<file path="src/rtl/jtsdram_arb.sv">
// rtl/jtsdram_arb.sv - four-requester round-robin read arbiter in front of an SDRAM controller
module jtsdram_arb #(
  parameter int TOUT_W = 10
) (
  input  logic        clk,
  input  logic        rst,
  input  logic        ch0_rd,
  input  logic [21:0] ch0_addr,
  output logic        ch0_ack,
  output logic        ch0_rdy,
  input  logic        ch1_rd,
  input  logic [21:0] ch1_addr,
  output logic        ch1_ack,
  output logic        ch1_rdy,
  input  logic        ch2_rd,
  input  logic [21:0] ch2_addr,
  output logic        ch2_ack,
  output logic        ch2_rdy,
  input  logic        ch3_rd,
  input  logic [21:0] ch3_addr,
  output logic        ch3_ack,
  output logic        ch3_rdy,
  output logic        sd_rd,
  output logic [21:0] sd_addr,
  output logic [1:0]  sd_ba,
  input  logic        sd_ack,
  input  logic        sd_rdy,
  input  logic        refresh_req,
  output logic        refresh_ok,
  output logic        busy,
  output logic        timeout
);

  typedef enum logic [1:0] {IDLE, REQ, WAIT} state_t;

  localparam logic [TOUT_W-1:0] CNT_MAX = '1;

  state_t            state_q, state_d;
  logic [1:0]        grant_q, grant_d;
  logic [1:0]        last_q, last_d;
  logic [TOUT_W-1:0] cnt_q, cnt_d;
  logic              sd_rd_q, sd_rd_d;
  logic [21:0]       sd_addr_q, sd_addr_d;
  logic [1:0]        sd_ba_q, sd_ba_d;
  logic [3:0]        ack_q, ack_d;
  logic [3:0]        rdy_q, rdy_d;
  logic              timeout_q, timeout_d;

  logic [3:0]        req;
  logic [1:0]        cand;
  logic [1:0]        winner;
  logic              found;
  logic [21:0]       addr_mux;
  logic [TOUT_W-1:0] cnt_inc;
  logic              tout_hit;

  assign req = {ch3_rd, ch2_rd, ch1_rd, ch0_rd};

  // Saturating increment; the transaction is abandoned on the edge the counter reaches its maximum.
  assign cnt_inc  = (cnt_q == CNT_MAX) ? cnt_q : cnt_q + 1'b1;
  assign tout_hit = (cnt_inc == CNT_MAX);

  // Round-robin search starting just after the previous winner.
  always_comb begin
    cand   = '0;
    winner = last_q;
    found  = 1'b0;
    for (int i = 1; i <= 4; i++) begin
      cand = last_q + 2'(i);
      if (!found && req[cand]) begin
        winner = cand;
        found  = 1'b1;
      end
    end
  end

  // Address of the channel that wins this cycle's arbitration.
  always_comb begin
    addr_mux = ch0_addr;
    case (winner)
      2'd0: addr_mux = ch0_addr;
      2'd1: addr_mux = ch1_addr;
      2'd2: addr_mux = ch2_addr;
      2'd3: addr_mux = ch3_addr;
      default: addr_mux = ch0_addr;
    endcase
  end

  // Next-state logic: grant in IDLE, wait for the command accept in REQ, wait for data in WAIT.
  always_comb begin
    state_d   = state_q;
    grant_d   = grant_q;
    last_d    = last_q;
    cnt_d     = cnt_q;
    sd_rd_d   = sd_rd_q;
    sd_addr_d = sd_addr_q;
    sd_ba_d   = sd_ba_q;
    ack_d     = '0;
    rdy_d     = '0;
    timeout_d = timeout_q;
    case (state_q)
      IDLE: begin
        // Refresh window blocks new grants; stray sd_ack/sd_rdy are ignored here.
        if (!refresh_req && found) begin
          grant_d   = winner;
          sd_addr_d = addr_mux;
          sd_ba_d   = winner;
          sd_rd_d   = 1'b1;
          cnt_d     = '0;
          state_d   = REQ;
        end
      end
      REQ: begin
        cnt_d = cnt_inc;
        if (sd_ack) begin
          sd_rd_d        = 1'b0;
          ack_d[grant_q] = 1'b1;
          if (sd_rdy) begin
            rdy_d[grant_q] = 1'b1;
            last_d         = grant_q;
            state_d        = IDLE;
          end else begin
            state_d = WAIT;
          end
        end else if (tout_hit) begin
          timeout_d = 1'b1;
          sd_rd_d   = 1'b0;
          last_d    = grant_q;
          state_d   = IDLE;
        end
      end
      WAIT: begin
        cnt_d = cnt_inc;
        if (sd_rdy) begin
          rdy_d[grant_q] = 1'b1;
          last_d         = grant_q;
          state_d        = IDLE;
        end else if (tout_hit) begin
          timeout_d = 1'b1;
          last_d    = grant_q;
          state_d   = IDLE;
        end
      end
      default: state_d = IDLE;
    endcase
  end

  // State and registered outputs; reset abandons any transaction in flight.
  always_ff @(posedge clk or posedge rst) begin
    if (rst) begin
      state_q   <= IDLE;
      grant_q   <= 2'd0;
      last_q    <= 2'd3;
      cnt_q     <= '0;
      sd_rd_q   <= 1'b0;
      sd_addr_q <= '0;
      sd_ba_q   <= 2'd0;
      ack_q     <= '0;
      rdy_q     <= '0;
      timeout_q <= 1'b0;
    end else begin
      state_q   <= state_d;
      grant_q   <= grant_d;
      last_q    <= last_d;
      cnt_q     <= cnt_d;
      sd_rd_q   <= sd_rd_d;
      sd_addr_q <= sd_addr_d;
      sd_ba_q   <= sd_ba_d;
      ack_q     <= ack_d;
      rdy_q     <= rdy_d;
      timeout_q <= timeout_d;
    end
  end

  assign ch0_ack    = ack_q[0];
  assign ch1_ack    = ack_q[1];
  assign ch2_ack    = ack_q[2];
  assign ch3_ack    = ack_q[3];
  assign ch0_rdy    = rdy_q[0];
  assign ch1_rdy    = rdy_q[1];
  assign ch2_rdy    = rdy_q[2];
  assign ch3_rdy    = rdy_q[3];
  assign sd_rd      = sd_rd_q;
  assign sd_addr    = sd_addr_q;
  assign sd_ba      = sd_ba_q;
  assign timeout    = timeout_q;
  assign busy       = (state_q != IDLE);
  assign refresh_ok = (state_q == IDLE) & refresh_req;

endmodule

</file>
<file path="config.mk">
export PLATFORM = ihp-sg13g2
export DESIGN_NAME = jtsdram_arb
export DESIGN_NICKNAME = d
export VERILOG_FILES = /design/src/rtl/jtsdram_arb.sv
export SDC_FILE = /design/constraint.sdc
export NUM_CORES = 1
export LEC_CHECK = 0
export BUFFER_PORTS_ARGS = -buffer_cell sg13g2_buf_2
export CAP_MARGIN = 10
export CELL_PAD_IN_SITES_DETAIL_PLACEMENT = 0
export CELL_PAD_IN_SITES_GLOBAL_PLACEMENT = 2
export CORE_ASPECT_RATIO = 0.8
export CORE_UTILIZATION = 32
export DETAILED_ROUTE_END_ITERATION = 10
export HOLD_SLACK_MARGIN = 0.06
export PLACE_DENSITY = 0.89
export SKIP_LAST_GASP = 1
export SLEW_MARGIN = 20
export SYNTH_ARGS = -nofsm -noshare
export SYNTH_HDL_FRONTEND = slang
export SYNTH_SLANG_ARGS = --single-unit
</file>
<file path="constraint.sdc">
create_clock -name clk -period 1.35 [get_ports clk]
set_input_delay 0.2025 -clock clk [delete_from_list [all_inputs] [get_ports clk]]
set_output_delay 0.2025 -clock clk [all_outputs]
set_load 0.1 [all_outputs]
</file>
==> flow_summary.html, run 1 <==
<table>
<tr><th>Metric</th><th>Value</th></tr>
<tr><th colspan="2">Outcome</th></tr>
<tr><td>Result of the run</td><td>finished, final reports clean</td></tr>
<tr><th colspan="2">STA</th></tr>
<tr><td>Max Clock Freq</td><td>818 MHz</td></tr>
<tr><td>Total Neg Setup Slack</td><td>0 ns</td></tr>
<tr><td>Shortest clock period the worst path allows after layout</td><td>about 1.2 ns</td></tr>
<tr><td>Headroom to the max-slew limit</td><td>about nine tenths</td></tr>
<tr><td>Post-Route Hold Slack</td><td>0.124 ns</td></tr>
<tr><td>Final Cycle Share</td><td>90.5%</td></tr>
<tr><td>Post-Route Skew</td><td>0.00432 ns</td></tr>
<tr><td>Hold Fails Final Rpt</td><td>0</td></tr>
<tr><td>Worst Tran Pin Value</td><td>0.277 ns</td></tr>
<tr><td>Setup repair after global routing missed its margin</td><td>no</td></tr>
<tr><td>Number of setup violations in the final report</td><td>0</td></tr>
<tr><td>Total count of max-transition violations in the final report</td><td>0</td></tr>
<tr><td>Max-fanout violation count</td><td>0</td></tr>
<tr><th colspan="2">Synth</th></tr>
<tr><td>Total standard cell area after synthesis</td><td>just under 5000 um2</td></tr>
<tr><td>Cells taking the most area after synthesis</td><td>sg13g2_dfrbpq_1 48%, sg13g2_mux4_1 17%, sg13g2_mux2_1 8.9%</td></tr>
<tr><td>Syn nets</td><td>328</td></tr>
<tr><td>Per-instance average area after synthesis</td><td>21.2 um2</td></tr>
<tr><td>Unique cell type count in the Yosys netlist</td><td>28</td></tr>
<tr><td>Main synth FF type</td><td>sg13g2_dfrbpq_1</td></tr>
<tr><td>Warnings, synthesis</td><td>1</td></tr>
<tr><td>Proportion of netlist area held by the largest area contributor</td><td>approximately half</td></tr>
<tr><td>Leading cell type by number of instances after synthesis</td><td>sg13g2_dfrbpq_1</td></tr>
<tr><td>Most area-hungry cell type in the Yosys netlist</td><td>sg13g2_dfrbpq_1</td></tr>
<tr><td>Sequential area share after synthesis</td><td>48.0%</td></tr>
<tr><td>Synthesized flop and latch total</td><td>48</td></tr>
<tr><td>Ranking of synthesized cells by instance count</td><td>48 x sg13g2_dfrbpq_1, 27 x sg13g2_o21ai_1, 24 x sg13g2_mux2_1</td></tr>
<tr><td>Post-Synthesis Cells</td><td>231</td></tr>
<tr><th colspan="2">Worst setup path</th></tr>
<tr><td>R2r worst-path depth</td><td>7</td></tr>
<tr><td>Critical path capture point type</td><td>flop</td></tr>
<tr><td>Signal arrival time at the worst endpoint</td><td>about 1.3 ns</td></tr>
<tr><td>Crit path required time</td><td>1.46 ns</td></tr>
<tr><td>Type of the worst setup path</td><td>flop to flop</td></tr>
<tr><td>Max Fanout on Critical Path</td><td>8</td></tr>
<tr><td>Critical path launch point type</td><td>flop</td></tr>
<tr><th colspan="2">Drt</th></tr>
<tr><td>Aggregate routed wire length</td><td>11,600 um</td></tr>
<tr><td>Routed wire length on Metal3</td><td>6620 um</td></tr>
<tr><td>Final antenna-violating net count</td><td>0</td></tr>
<tr><td>Number of detailed-routing iterations run before antenna repair</td><td>4</td></tr>
<tr><td>DRC violations left</td><td>0</td></tr>
<tr><td>DR WL Metal4</td><td>69 um</td></tr>
<tr><td>Routed Metal2 length</td><td>4880 um</td></tr>
<tr><td>Via density</td><td>5.74</td></tr>
<tr><td>Average wire length per cell after detail routing</td><td>29.7 um</td></tr>
<tr><td>Initial DRC Count</td><td>128</td></tr>
<tr><td>Total number of vias</td><td>around 2,200</td></tr>
<tr><th colspan="2">Floorplan</th></tr>
<tr><td>Tap Count</td><td>0</td></tr>
<tr><td>Total number of placement rows</td><td>28</td></tr>
<tr><td>Number of top-level design ports</td><td>about 130</td></tr>
<tr><td>DIE AREA</td><td>25,200 um2</td></tr>
<tr><td>Overall die width</td><td>173 um</td></tr>
<tr><td>Vertical die dimension</td><td>between 100 and 150 um</td></tr>
<tr><td>Initial standard-cell utilization of the core</td><td>between 30% and 40%</td></tr>
<tr><td>Core area</td><td>about 15,000 um2</td></tr>
<tr><th colspan="2">Power</th></tr>
<tr><td>Max VDD drop</td><td>23,100 uV</td></tr>
<tr><td>Standby leakage power</td><td>0.553 uW</td></tr>
<tr><td>Total power divided by cell area</td><td>1100 nW/um2</td></tr>
<tr><th colspan="2">Global route</th></tr>
<tr><td>Global-route wire length before repair</td><td>18,100 um</td></tr>
<tr><td>Maximum number of pins on one net before global-route repair</td><td>9</td></tr>
<tr><td>Overall fraction of global-route tracks in use</td><td>6.35%</td></tr>
<tr><td>Antenna violations before repair</td><td>0</td></tr>
<tr><td>Vias in the first global route</td><td>2,657</td></tr>
<tr><td>Remaining Overflow, GRT</td><td>0</td></tr>
<tr><th colspan="2">Placed design</th></tr>
<tr><td>RD Place Congestion</td><td>0.644</td></tr>
<tr><td>Total half-perimeter wirelength after legalization and detailed placement</td><td>approximately 9700 um</td></tr>
<tr><td>Number of buffer cells added on primary ports</td><td>132</td></tr>
<tr><th colspan="2">Clock tree</th></tr>
<tr><td>Count of clock tree sinks</td><td>48</td></tr>
<tr><td>Post_cts resized</td><td>0</td></tr>
<tr><td>Count of hold-fix buffers inserted at cts</td><td>0</td></tr>
<tr><td>Number of CTS-inserted buffers</td><td>9</td></tr>
<tr><td>Buffer count from post-CTS setup fixing</td><td>0</td></tr>
<tr><td>Clock Path Buffers</td><td>2</td></tr>
<tr><td>Clock slew at reported path FFs</td><td>about 0.05 ns</td></tr>
<tr><td>Clock tree from TritonCTS</td><td>done</td></tr>
<tr><td>Skew-Pair Late Insertion Delay</td><td>0.23 ns</td></tr>
<tr><td>CTS H-tree depth</td><td>3</td></tr>
<tr><td>Root buffer cell</td><td>sg13g2_buf_4</td></tr>
<tr><th colspan="2">Run</th></tr>
<tr><td>Maximum Capacitance Violations</td><td>0</td></tr>
<tr><th colspan="2">Finish</th></tr>
<tr><td>Antenna Cells</td><td>0</td></tr>
<tr><td>Net count reported at finish</td><td>489</td></tr>
<tr><td>Relative area change from synthesis to final layout</td><td>29.5%</td></tr>
<tr><td>Share of final-layout standard cells stronger than drive strength 1</td><td>between 40% and 50%</td></tr>
<tr><th colspan="2">Min path</th></tr>
<tr><td>Cell depth of the worst hold path</td><td>2</td></tr>
<tr><td>HP Class</td><td>primary input to flop</td></tr>
</table>
critical path: stages (launching register included):
cell and delay, ns:
sg13g2_dfrbpq_1 0.23, sg13g2_nor2b_1 0.10, sg13g2_o21ai_1 0.09, sg13g2_nand3_1 0.15
sg13g2_buf_8 0.14, sg13g2_buf_8 0.09, sg13g2_mux4_1 0.21, sg13g2_mux2_1 0.10
metrics by stage:
step / std cells / setup WS (ns) / instance area (um2) / total power, uW / utilization [%]
detailed placement: 381 / 0.0724 / 6210 / 6460 / 42.6
global placement: 381 / 0.0914 / 6210 / 6430 / 42.6
finish: 390 / 0.128 / 6340 / 6960 / 43.5
CTS: 390 / 0.119 / 6340 / 7000 / 43.5
floorplan: 231 / 0.00655 / 4900 / 5750 / -
global route: 390 / 0.00357 / 6340 / 7270 / 43.5
state kept, by name, summed over array words and instances, names as in the netlist:
register and flops:
cnt_q 10, state_q 2, sd_rd 1, ack_q 4
rdy_q 4, sd_ba 2, sd_addr 22, last_q 2
timeout 1
cell usage in the layout (no fill, tap or decap), types with 2 or more instances in the layout:
master,synthesis,final
sg13g2_nor3_1,5,5
sg13g2_nor2_1,22,21
sg13g2_buf_2,2,138
sg13g2_a22oi_1,2,2
sg13g2_buf_4,4,9
sg13g2_inv_1,15,15
sg13g2_a21oi_1,11,11
sg13g2_nand3_1,4,4
sg13g2_buf_1,1,16
sg13g2_mux2_1,24,24
sg13g2_nand2b_1,6,6
sg13g2_o21ai_1,27,27
sg13g2_and2_1,7,7
sg13g2_buf_8,1,6
sg13g2_dfrbpq_1,48,48
sg13g2_nand2_1,14,14
sg13g2_mux4_1,22,22
sg13g2_nor2b_1,5,5
final cells by class:
type / instances / area [um2]
Multi-Input combinational cell: 157 / 2260
Clock buffer: 9 / 131
Timing Repair Buffer: 160 / 1510
Sequential cell: 48 / 2350
Inverter: 16 / 88.9
Fill cell: 891 / 8240
cell families after synthesis:
group | Yosys count | synth area share (%)
buffers and inverters | 26 | 5.85
muxes | 46 | 26.0
DFF | 48 | 48.0
and+or+nand+nor | 70 | 12.4
AOI/OAI and AO/OA | 41 | 7.74
routing by layer:
metal   share of wire, %  track usage (%)
Metal2                42             12.8
Metal3                57             12.5
Metal4              0.60                0
Metal5                 0                0
report_power, final:
| part | total, uW | internal (uW) | switching [uW] |
|---|---|---|---|
| combinational | 3640 | 1440 | 2200 |
| sequential | 2780 | 2560 | 215 |
| clock | 542 | 245 | 296 |
| total | 6960 | 4250 | 2710 |
path summary, 6_finish.rpt:
kind	from	endpoint	slack (ns)
worst min register to register	timeout	timeout	0.29
worst max-delay path	last_q[1]	sd_addr[18]	0.13
worst min-delay path	sd_rdy	state_q[1]	0.12
max in group asynchronous	rst	sd_addr[7]	0.67
worst max register to register	last_q[1]	sd_addr[18]	0.13
min in group asynchronous	rst	cnt_q[1]	0.31
No activity file was read; power rests on OpenSTA's default activity.
==> run 2, diff against run 1 <==
ABC_AREA = 1   (was unset)
CORE_UTILIZATION = 29   (was 32)
==> flow_summary.html, run 2 <==
<table>
<tr><th>Metric</th><th>Value</th></tr>
<tr><th colspan="2">Floorplan</th></tr>
<tr><td>Number of top-level design ports</td><td>133 (unchanged)</td></tr>
<tr><td>DIE AREA</td><td>28,900 um2 (was 25,200 um2)</td></tr>
<tr><td>Initial standard-cell utilization of the core</td><td>29.9% (was 33.6%)</td></tr>
<tr><td>Core area</td><td>17,600 um2 (was 14,600 um2)</td></tr>
<tr><td>Overall die width</td><td>186 um (was 173 um)</td></tr>
<tr><td>Tap Count</td><td>0 (unchanged)</td></tr>
<tr><td>Vertical die dimension</td><td>156 um (was 146 um)</td></tr>
<tr><td>Total number of placement rows</td><td>31 (was 28)</td></tr>
<tr><th colspan="2">Min path</th></tr>
<tr><td>Hold path start</td><td>sd_rdy (unchanged)</td></tr>
<tr><td>HP Class</td><td>primary input to flop (unchanged)</td></tr>
<tr><td>Terminating pin of the worst hold path</td><td>state_q[1] (unchanged)</td></tr>
<tr><td>Cell depth of the worst hold path</td><td>2 (unchanged)</td></tr>
<tr><th colspan="2">Power</th></tr>
<tr><td>Standby leakage power</td><td>0.652 uW (was 0.553 uW)</td></tr>
<tr><td>Total power divided by cell area</td><td>1380 nW/um2 (was 1100 nW/um2)</td></tr>
<tr><td>Max VDD drop</td><td>13,800 uV (was 23,100 uV)</td></tr>
<tr><th colspan="2">Synth</th></tr>
<tr><td>Leading cell type by number of instances after synthesis</td><td>sg13g2_nand2_1 (was sg13g2_dfrbpq_1)</td></tr>
<tr><td>Sequential area share after synthesis</td><td>44.6% (was 48.0%)</td></tr>
<tr><td>Main synth FF type</td><td>sg13g2_dfrbpq_1 (unchanged)</td></tr>
<tr><td>Syn nets</td><td>499 (was 328)</td></tr>
<tr><td>Ranking of synthesized cells by instance count</td><td>101 x sg13g2_nand2_1, 50 x sg13g2_nor2_1, 48 x sg13g2_dfrbpq_1 (was 48 x sg13g2_dfrbpq_1, 27 x sg13g2_o21ai_1, 24 x sg13g2_mux2_1)</td></tr>
<tr><td>Synthesized flop and latch total</td><td>48 (unchanged)</td></tr>
<tr><td>Unique cell type count in the Yosys netlist</td><td>27 (was 28)</td></tr>
<tr><td>Proportion of netlist area held by the largest area contributor</td><td>44.6% (was 48.0%)</td></tr>
<tr><td>Warnings, synthesis</td><td>1 (unchanged)</td></tr>
<tr><td>Post-Synthesis Cells</td><td>402 (was 231)</td></tr>
<tr><td>Per-instance average area after synthesis</td><td>13.1 um2 (was 21.2 um2)</td></tr>
<tr><td>Total standard cell area after synthesis</td><td>5270 um2 (was 4900 um2)</td></tr>
<tr><td>Cells taking the most area after synthesis</td><td>sg13g2_dfrbpq_1 45%, sg13g2_nand2_1 14%, sg13g2_nor2_1 6.9% (was sg13g2_dfrbpq_1 48%, sg13g2_mux4_1 17%, sg13g2_mux2_1 8.9%)</td></tr>
<tr><td>Most area-hungry cell type in the Yosys netlist</td><td>sg13g2_dfrbpq_1 (unchanged)</td></tr>
<tr><th colspan="2">Worst setup path</th></tr>
<tr><td>Type of the worst setup path</td><td>flop to flop (unchanged)</td></tr>
<tr><td>Signal arrival time at the worst endpoint</td><td>1.67 ns (was 1.34 ns)</td></tr>
<tr><td>Critical path launch point type</td><td>flop (unchanged)</td></tr>
<tr><td>Flop-to-flop setup slack</td><td>-0.27 ns (was 0.13 ns)</td></tr>
<tr><td>Cell breakdown of the critical path</td><td>buf_8 -&gt; xor2_1 -&gt; inv_1 -&gt; nand2b_1 -&gt; buf_1 -&gt; nand4_1 -&gt; a21o_2 -&gt; buf_8 -&gt; nor2b_2 -&gt; buf_8 -&gt; buf_16 -&gt; nand2_2 -&gt; nand3_1 -&gt; nor2b_1 -&gt; nor2_1 (was nor2b_1 -&gt; o21ai_1 -&gt; nand3_1 -&gt; buf_8 -&gt; buf_8 -&gt; mux4_1 -&gt; mux2_1)</td></tr>
<tr><td>Max Fanout on Critical Path</td><td>8 (unchanged)</td></tr>
<tr><td>Crit path required time</td><td>1.40 ns (was 1.46 ns)</td></tr>
<tr><td>Critical path capture point type</td><td>flop (unchanged)</td></tr>
<tr><td>Cell class contributing the biggest share of worst-path delay</td><td>buffers and inverters (was multiplexers)</td></tr>
<tr><td>Worst setup startpoint</td><td>last_q[0] (was last_q[1])</td></tr>
<tr><td>Instance count on the critical path</td><td>15 (was 7)</td></tr>
<tr><td>R2r worst-path depth</td><td>15 (was 7)</td></tr>
<tr><td>Critical R2R Capture</td><td>sd_addr[13] (was sd_addr[18])</td></tr>
<tr><td>Count of buffering cells on the critical path with inverters included</td><td>6 (was 2)</td></tr>
<tr><td>Largest stage delay on the critical path</td><td>0.21 ns (was 0.23 ns)</td></tr>
<tr><td>Cell mode on critical path</td><td>sg13g2_buf_8 (unchanged)</td></tr>
<tr><td>Master of the slowest instance on the critical path</td><td>sg13g2_a21o_2 (was sg13g2_dfrbpq_1)</td></tr>
<tr><td>Startpoint of the lowest-slack register-to-register path</td><td>last_q[0] (was last_q[1])</td></tr>
<tr><th colspan="2">Global route</th></tr>
<tr><td>Remaining Overflow, GRT</td><td>0 (unchanged)</td></tr>
<tr><td>Global-route wire length before repair</td><td>22,700 um (was 18,100 um)</td></tr>
<tr><td>Metal2 usage in global routing</td><td>15.1% (was 12.8%)</td></tr>
<tr><td>Antenna violations before repair</td><td>0 (unchanged)</td></tr>
<tr><td>Global routing's busiest layer</td><td>Metal2 (unchanged)</td></tr>
<tr><td>Maximum number of pins on one net before global-route repair</td><td>9 (unchanged)</td></tr>
<tr><td>Metal3 capacity usage during global routing</td><td>13.0% (was 12.5%)</td></tr>
<tr><td>Vias in the first global route</td><td>3,417 (was 2,657)</td></tr>
<tr><td>Overall fraction of global-route tracks in use</td><td>6.99% (was 6.35%)</td></tr>
<tr><td>Metal4 track utilization from global routing</td><td>0% (unchanged)</td></tr>
<tr><th colspan="2">Clock tree</th></tr>
<tr><td>Clock Path Buffers</td><td>2 (unchanged)</td></tr>
<tr><td>Number of CTS-inserted buffers</td><td>9 (unchanged)</td></tr>
<tr><td>Count of hold-fix buffers inserted at cts</td><td>0 (unchanged)</td></tr>
<tr><td>Root buffer cell</td><td>sg13g2_buf_8 (was sg13g2_buf_4)</td></tr>
<tr><td>Clock tree from TritonCTS</td><td>done (unchanged)</td></tr>
<tr><td>Clock slew at reported path FFs</td><td>0.03 ns (was 0.05 ns)</td></tr>
<tr><td>CTS H-tree depth</td><td>3 (unchanged)</td></tr>
<tr><td>Skew-Pair Late Insertion Delay</td><td>0.17 ns (was 0.23 ns)</td></tr>
<tr><td>Count of clock tree sinks</td><td>48 (unchanged)</td></tr>
<tr><th colspan="2">Drt</th></tr>
<tr><td>DRC violations left</td><td>0 (unchanged)</td></tr>
<tr><td>Total number of vias</td><td>3,209 (was 2,240)</td></tr>
<tr><td>Aggregate routed wire length</td><td>15,000 um (was 11,600 um)</td></tr>
<tr><td>Via density</td><td>5.09 (was 5.74)</td></tr>
<tr><td>Initial DRC Count</td><td>131 (was 128)</td></tr>
<tr><td>Final antenna-violating net count</td><td>0 (unchanged)</td></tr>
<tr><td>Average wire length per cell after detail routing</td><td>23.7 um (was 29.7 um)</td></tr>
<tr><td>Number of detailed-routing iterations run before antenna repair</td><td>4 (unchanged)</td></tr>
<tr><th colspan="2">STA</th></tr>
<tr><td>Final Cycle Share</td><td>120% (was 90.5%)</td></tr>
<tr><td>Number of setup violations in the final report</td><td>39 (was 0)</td></tr>
<tr><td>Post-Route Skew</td><td>0.00519 ns (was 0.00432 ns)</td></tr>
<tr><td>Hold Fails Final Rpt</td><td>0 (unchanged)</td></tr>
<tr><td>Headroom to the max-slew limit</td><td>90.0% (was 88.9%)</td></tr>
<tr><td>Setup WS post-layout</td><td>-0.268 ns (was 0.128 ns)</td></tr>
<tr><td>Setup repair after global routing missed its margin</td><td>yes (was no)</td></tr>
<tr><td>Worst Tran Pin Value</td><td>0.250 ns (was 0.277 ns)</td></tr>
<tr><td>Shortest clock period the worst path allows after layout</td><td>1.62 ns (was 1.22 ns)</td></tr>
<tr><td>Total count of max-transition violations in the final report</td><td>0 (unchanged)</td></tr>
<tr><td>Max-fanout violation count</td><td>0 (unchanged)</td></tr>
<tr><td>Max Clock Freq</td><td>618 MHz (was 818 MHz)</td></tr>
<tr><th colspan="2">Outcome</th></tr>
<tr><td>Result of the run</td><td>complete, but fails checks (was finished, final reports clean)</td></tr>
<tr><td>Violated checks</td><td>setup timing</td></tr>
<tr><th colspan="2">Placed design</th></tr>
<tr><td>Placed Area</td><td>7160 um2 (was 6210 um2)</td></tr>
<tr><td>Dpl ws</td><td>-0.376 ns (was 0.0724 ns)</td></tr>
<tr><td>RD Place Congestion</td><td>0.639 (was 0.644)</td></tr>
<tr><td>Number of buffer cells added on primary ports</td><td>132 (unchanged)</td></tr>
<tr><td>Total half-perimeter wirelength after legalization and detailed placement</td><td>12,400 um (was 9720 um)</td></tr>
<tr><th colspan="2">Run</th></tr>
<tr><td>Maximum Capacitance Violations</td><td>0 (unchanged)</td></tr>
<tr><th colspan="2">Finish</th></tr>
<tr><td>Share of final-layout standard cells stronger than drive strength 1</td><td>38.4% (was 40.5%)</td></tr>
<tr><td>Relative area change from synthesis to final layout</td><td>49.0% (was 29.5%)</td></tr>
<tr><td>Post-route design area</td><td>7850 um2 (was 6340 um2)</td></tr>
<tr><td>Most common cell after layout, fill and taps aside</td><td>sg13g2_buf_2 (unchanged)</td></tr>
<tr><td>Commonest non-fill, non-tap cells in the layout</td><td>149 x sg13g2_buf_2, 78 x sg13g2_nand2_1, 65 x sg13g2_buf_1 (was 138 x sg13g2_buf_2, 48 x sg13g2_dfrbpq_1, 27 x sg13g2_o21ai_1)</td></tr>
<tr><td>Post-route core utilization</td><td>44.6% (was 43.5%)</td></tr>
<tr><td>Net count reported at finish</td><td>723 (was 489)</td></tr>
<tr><td>Antenna Cells</td><td>0 (unchanged)</td></tr>
<tr><td>Max FFs per register</td><td>22 (unchanged)</td></tr>
</table>
[run 2: cell types whose count changed after synthesis, moves of 6 or more]
| cell | delta |
|---|---|
| sg13g2_a21o_1 | +6 |
| sg13g2_a21oi_1 | +27 |
| sg13g2_and2_1 | -6 |
| sg13g2_buf_1 | +6 |
| sg13g2_inv_1 | +16 |
| sg13g2_mux2_1 | -24 |
| sg13g2_mux4_1 | -22 |
| sg13g2_nand2_1 | +87 |
| sg13g2_nand3_1 | +26 |
| sg13g2_nor2_1 | +28 |
| sg13g2_nor2b_1 | +20 |
[run 2: cell type report]
cell class | instances | area [um2]
fill | 1149 | 9750
timing repair buffer | 228 | 2260
multi-input combinational | 305 | 2760
sequential | 48 | 2360
clock buffer | 16 | 263
inverter | 34 | 212
[run 2: cell families after synthesis]
kind of cell | after synthesis | synth area share [%]
DFF | 48 | 44.6
buffers and inverters | 49 | 6.41
and+or+nand+nor | 231 | 35.2
xor gates and xnor gates | 4 | 1.10
AOI/OAI and AO/OA | 70 | 12.7
[run 2: metal layers]
metal,up-vias,wire [um]
Metal4,0,114
Metal5,-,0
Metal1,1786,-
Metal3,31,7660
Metal2,1392,7200
[run 2: power breakdown]
group	switching, uW	internal, uW	total [uW]
Combinational	4190	2840	7020
Sequential	196	2710	2910
Clock	376	549	926
Total	4760	6090	10900
[run 2: worst reg2reg max path: stages (launching register included)]
cell and delay [ns]:
sg13g2_dfrbpq_2 0.19, sg13g2_buf_8 0.09, sg13g2_xor2_1 0.14, sg13g2_inv_1 0.06
sg13g2_nand2b_1 0.07, sg13g2_buf_1 0.09, sg13g2_nand4_1 0.10, sg13g2_a21o_2 0.21
sg13g2_buf_8 0.10, sg13g2_nor2b_2 0.09, sg13g2_buf_8 0.11, sg13g2_buf_16 0.08
sg13g2_nand2_2 0.04, sg13g2_nand3_1 0.05, sg13g2_nor2b_1 0.04, sg13g2_nor2_1 0.06
[run 2: worst max path at each step]
stage | endpoint | slack [ns]
final | sd_addr[13] | -0.27
after global routing | sd_addr[1] | -0.41
after CTS | sd_addr[4] | -0.22
after detailed placement | sd_addr[13] | -0.38
after global placement | sd_addr[7] | -0.26
after floorplan | last_q[0] | -0.10
[run 2: per-stage QoR]
stage	power, uW	hold WS (ns)	std cells	setup TNS [ns]
CTS	10700	0.178	627	-4.96
global placement	8860	0.279	596	-6.05
finish	10900	0.189	631	-7.15
global route	11600	0.175	631	-12.01
detailed placement	8960	0.282	596	-8.65
floorplan	7440	0.268	402	-1.37
[run 2: repair_timing]
item                       in CTS  in global routing
setup buffers                  17                 11
resized for setup              28                 17
pin swaps                      14                  5
cloned                          0                  0
setup endpoints to repair      40                 40
==> run 3, diff against run 2 <==
CORE_UTILIZATION = 26   (was 29)
PLACE_DENSITY = 0.85   (was 0.89)
clock period = 1.45 ns   (was 1.35 ns; I/O delays follow)
==> flow_summary.html, run 3 (same netlist as run 2, synthesis figures left out) <==
<table>
<tr><th>Metric</th><th>Value</th></tr>
<tr><th colspan="2">STA</th></tr>
<tr><td>Number of setup violations in the final report</td><td>33 (was 39)</td></tr>
<tr><td>Worst Tran Pin Value</td><td>0.241 ns (was 0.250 ns)</td></tr>
<tr><td>Hold Fails Final Rpt</td><td>0 (unchanged)</td></tr>
<tr><td>Post-Route Skew</td><td>0.00236 ns (was 0.00519 ns)</td></tr>
<tr><td>Shortest clock period the worst path allows after layout</td><td>1.59 ns (was 1.62 ns)</td></tr>
<tr><td>Total count of max-transition violations in the final report</td><td>0 (unchanged)</td></tr>
<tr><td>Total Neg Setup Slack</td><td>-2.72 ns (was -7.15 ns)</td></tr>
<tr><td>Headroom to the max-slew limit</td><td>90.4% (was 90.0%)</td></tr>
<tr><td>Max-fanout violation count</td><td>0 (unchanged)</td></tr>
<tr><td>Final Cycle Share</td><td>109% (was 120%)</td></tr>
<tr><td>Max Clock Freq</td><td>630 MHz (was 618 MHz)</td></tr>
<tr><td>Setup repair after global routing missed its margin</td><td>yes (unchanged)</td></tr>
<tr><td>Setup WS post-layout</td><td>-0.137 ns (was -0.268 ns)</td></tr>
<tr><th colspan="2">Min path</th></tr>
<tr><td>HP Class</td><td>primary input to flop (unchanged)</td></tr>
<tr><td>Hold path start</td><td>sd_rdy (unchanged)</td></tr>
<tr><th colspan="2">Global route</th></tr>
<tr><td>Global-route wire length before repair</td><td>23,300 um (was 22,700 um)</td></tr>
<tr><td>Antenna violations before repair</td><td>0 (unchanged)</td></tr>
<tr><td>Overall fraction of global-route tracks in use</td><td>6.48% (was 6.99%)</td></tr>
<tr><td>Vias in the first global route</td><td>3,501 (was 3,417)</td></tr>
<tr><td>Maximum number of pins on one net before global-route repair</td><td>9 (unchanged)</td></tr>
<tr><td>Remaining Overflow, GRT</td><td>0 (unchanged)</td></tr>
<tr><th colspan="2">Clock tree</th></tr>
<tr><td>Skew-Pair Late Insertion Delay</td><td>0.17 ns (about the same)</td></tr>
<tr><td>Clock slew at reported path FFs</td><td>0.03 ns (about the same)</td></tr>
<tr><td>CTS H-tree depth</td><td>3 (unchanged)</td></tr>
<tr><td>Count of clock tree sinks</td><td>48 (unchanged)</td></tr>
<tr><td>Count of hold-fix buffers inserted at cts</td><td>0 (unchanged)</td></tr>
<tr><td>Clock Path Buffers</td><td>2 (unchanged)</td></tr>
<tr><td>Clock tree from TritonCTS</td><td>done (unchanged)</td></tr>
<tr><td>Number of CTS-inserted buffers</td><td>9 (unchanged)</td></tr>
<tr><td>Root buffer cell</td><td>sg13g2_buf_8 (unchanged)</td></tr>
<tr><th colspan="2">Drt</th></tr>
<tr><td>Total number of vias</td><td>3,292 (was 3,209)</td></tr>
<tr><td>Via density</td><td>5.10 (was 5.09)</td></tr>
<tr><td>DRC violations left</td><td>0 (unchanged)</td></tr>
<tr><td>Initial DRC Count</td><td>124 (was 131)</td></tr>
<tr><td>Aggregate routed wire length</td><td>15,500 um (was 15,000 um)</td></tr>
<tr><td>Final antenna-violating net count</td><td>0 (unchanged)</td></tr>
<tr><td>Number of detailed-routing iterations run before antenna repair</td><td>4 (unchanged)</td></tr>
<tr><td>Average wire length per cell after detail routing</td><td>24.0 um (was 23.7 um)</td></tr>
<tr><th colspan="2">Floorplan</th></tr>
<tr><td>Initial standard-cell utilization of the core</td><td>26.6% (was 29.9%)</td></tr>
<tr><td>DIE AREA</td><td>31,500 um2 (was 28,900 um2)</td></tr>
<tr><td>Vertical die dimension</td><td>162 um (was 156 um)</td></tr>
<tr><td>Total number of placement rows</td><td>33 (was 31)</td></tr>
<tr><td>Tap Count</td><td>0 (unchanged)</td></tr>
<tr><td>Number of top-level design ports</td><td>133 (unchanged)</td></tr>
<tr><td>Overall die width</td><td>194 um (was 186 um)</td></tr>
<tr><td>Core area</td><td>19,800 um2 (was 17,600 um2)</td></tr>
<tr><th colspan="2">Power</th></tr>
<tr><td>Total power divided by cell area</td><td>1310 nW/um2 (was 1380 nW/um2)</td></tr>
<tr><td>Max VDD drop</td><td>24,500 uV (was 13,800 uV)</td></tr>
<tr><td>Standby leakage power</td><td>0.784 uW (was 0.652 uW)</td></tr>
<tr><th colspan="2">Worst setup path</th></tr>
<tr><td>Max Fanout on Critical Path</td><td>8 (unchanged)</td></tr>
<tr><td>Critical path launch point type</td><td>flop (unchanged)</td></tr>
<tr><td>Master of the slowest instance on the critical path</td><td>sg13g2_dfrbpq_2 (was sg13g2_a21o_2)</td></tr>
<tr><td>Largest stage delay on the critical path</td><td>0.24 ns (was 0.21 ns)</td></tr>
<tr><td>Cell mode on critical path</td><td>sg13g2_buf_1 (was sg13g2_buf_8)</td></tr>
<tr><td>Startpoint of the lowest-slack register-to-register path</td><td>last_q[0] (unchanged)</td></tr>
<tr><td>Type of the worst setup path</td><td>flop to flop (unchanged)</td></tr>
<tr><td>Critical path capture point type</td><td>flop (unchanged)</td></tr>
<tr><td>Crit path required time</td><td>1.51 ns (was 1.40 ns)</td></tr>
<tr><td>Signal arrival time at the worst endpoint</td><td>1.65 ns (was 1.67 ns)</td></tr>
<tr><td>Worst setup startpoint</td><td>last_q[0] (unchanged)</td></tr>
<tr><td>Cell breakdown of the critical path</td><td>inv_4 -&gt; buf_1 -&gt; buf_1 -&gt; buf_1 -&gt; buf_1 -&gt; buf_1 -&gt; buf_1 -&gt; buf_1 -&gt; xnor2_1 -&gt; buf_2 -&gt; and2_2 -&gt; buf_8 -&gt; nand2_2 -&gt; nand3_1 -&gt; nor2b_1 -&gt; nor2_1 (was buf_8 -&gt; xor2_1 -&gt; inv_1 -&gt; nand2b_1 -&gt; buf_1 -&gt; nand4_1 -&gt; a21o_2 -&gt; buf_8 -&gt; nor2b_2 -&gt; buf_8 -&gt; buf_16 -&gt; nand2_2 -&gt; nand3_1 -&gt; nor2b_1 -&gt; nor2_1)</td></tr>
<tr><th colspan="2">Placed design</th></tr>
<tr><td>Number of buffer cells added on primary ports</td><td>132 (unchanged)</td></tr>
<tr><td>RD Place Congestion</td><td>0.611 (was 0.639)</td></tr>
<tr><td>Total half-perimeter wirelength after legalization and detailed placement</td><td>12,500 um (was 12,400 um)</td></tr>
<tr><th colspan="2">Finish</th></tr>
<tr><td>Most common cell after layout, fill and taps aside</td><td>sg13g2_buf_2 (unchanged)</td></tr>
<tr><td>Relative area change from synthesis to final layout</td><td>51.6% (was 49.0%)</td></tr>
<tr><td>Antenna Cells</td><td>0 (unchanged)</td></tr>
<tr><td>Commonest non-fill, non-tap cells in the layout</td><td>149 x sg13g2_buf_2, 76 x sg13g2_buf_1, 72 x sg13g2_nand2_1 (was 149 x sg13g2_buf_2, 78 x sg13g2_nand2_1, 65 x sg13g2_buf_1)</td></tr>
<tr><td>Post-route core utilization</td><td>40.3% (was 44.6%)</td></tr>
<tr><td>Net count reported at finish</td><td>738 (was 723)</td></tr>
<tr><td>Max FFs per register</td><td>22 (unchanged)</td></tr>
<tr><td>Share of final-layout standard cells stronger than drive strength 1</td><td>37.8% (was 38.4%)</td></tr>
<tr><th colspan="2">Outcome</th></tr>
<tr><td>Violated checks</td><td>setup timing (unchanged)</td></tr>
<tr><td>Result of the run</td><td>complete, but fails checks (unchanged)</td></tr>
<tr><th colspan="2">Run</th></tr>
<tr><td>Maximum Capacitance Violations</td><td>0 (unchanged)</td></tr>
</table>
run 3: metrics by stage:
step | cell area (um2) | worst slack, ns | hold slack (ns) | cells | total power, uW
floorplan | 5280 | -0.00197 | 0.268 | 402 | 6320
global placement | 7050 | -0.217 | 0.277 | 595 | 8190
detailed placement | 7050 | -0.258 | 0.279 | 595 | 8250
CTS | 7620 | -0.0984 | 0.215 | 627 | 9940
global route | 7990 | -0.286 | 0.215 | 645 | 11200
finish | 7990 | -0.137 | 0.221 | 645 | 10500
run 3: final timing paths:
check | end | slack (ns) | cells past startpoint
max reg2reg | sd_addr[11] | -0.14 | 16
min in group asynchronous | sd_addr[4] | 0.38 | 2
max in group asynchronous | sd_rd | 0.72 | 4
min | state_q[1] | 0.22 | 2
max | sd_addr[11] | -0.14 | 16
min reg2reg | sd_addr[3] | 0.28 | 2
run 3: what timing repair did:
action | CTS | global route
endpoints found under the hold margin | 0 | 0
setup endpoints to repair | 36 | 40
setup buffers | 17 | 19
gates resized for setup | 26 | 52
pin swaps | 12 | 18
run 3: report_power, final:
group,internal (uW),switching [uW]
sequential,2520,199
clock,503,341
combinational,2960,3950
run 3: cell type report:
class | count | area (um2)
clock buffers | 15 | 256
flip-flops and latches | 48 | 2360
multi-input cells | 305 | 2750
fillers | 1321 | 11800
inverters | 34 | 203
repair buffers | 243 | 2420
run 3: layer usage:
metal   wire length (um)  track usage (%)  up-vias  part of all wire, %
Metal1                 -                -     1811                    -
Metal3              7740             12.1       34                   50
Metal2              7600             13.9     1447                   49
Metal4               140                0        0                 0.90
Metal5                 0                0        -                    0
run 3: critical path: cells and delay by family (launching register included):
| kind | cells | cell delay [ns] |
|---|---|---|
| flops | 1 | 0.24 |
| xor+xnor | 1 | 0.09 |
| simple gates | 5 | 0.42 |
| buf+inv | 10 | 0.71 |
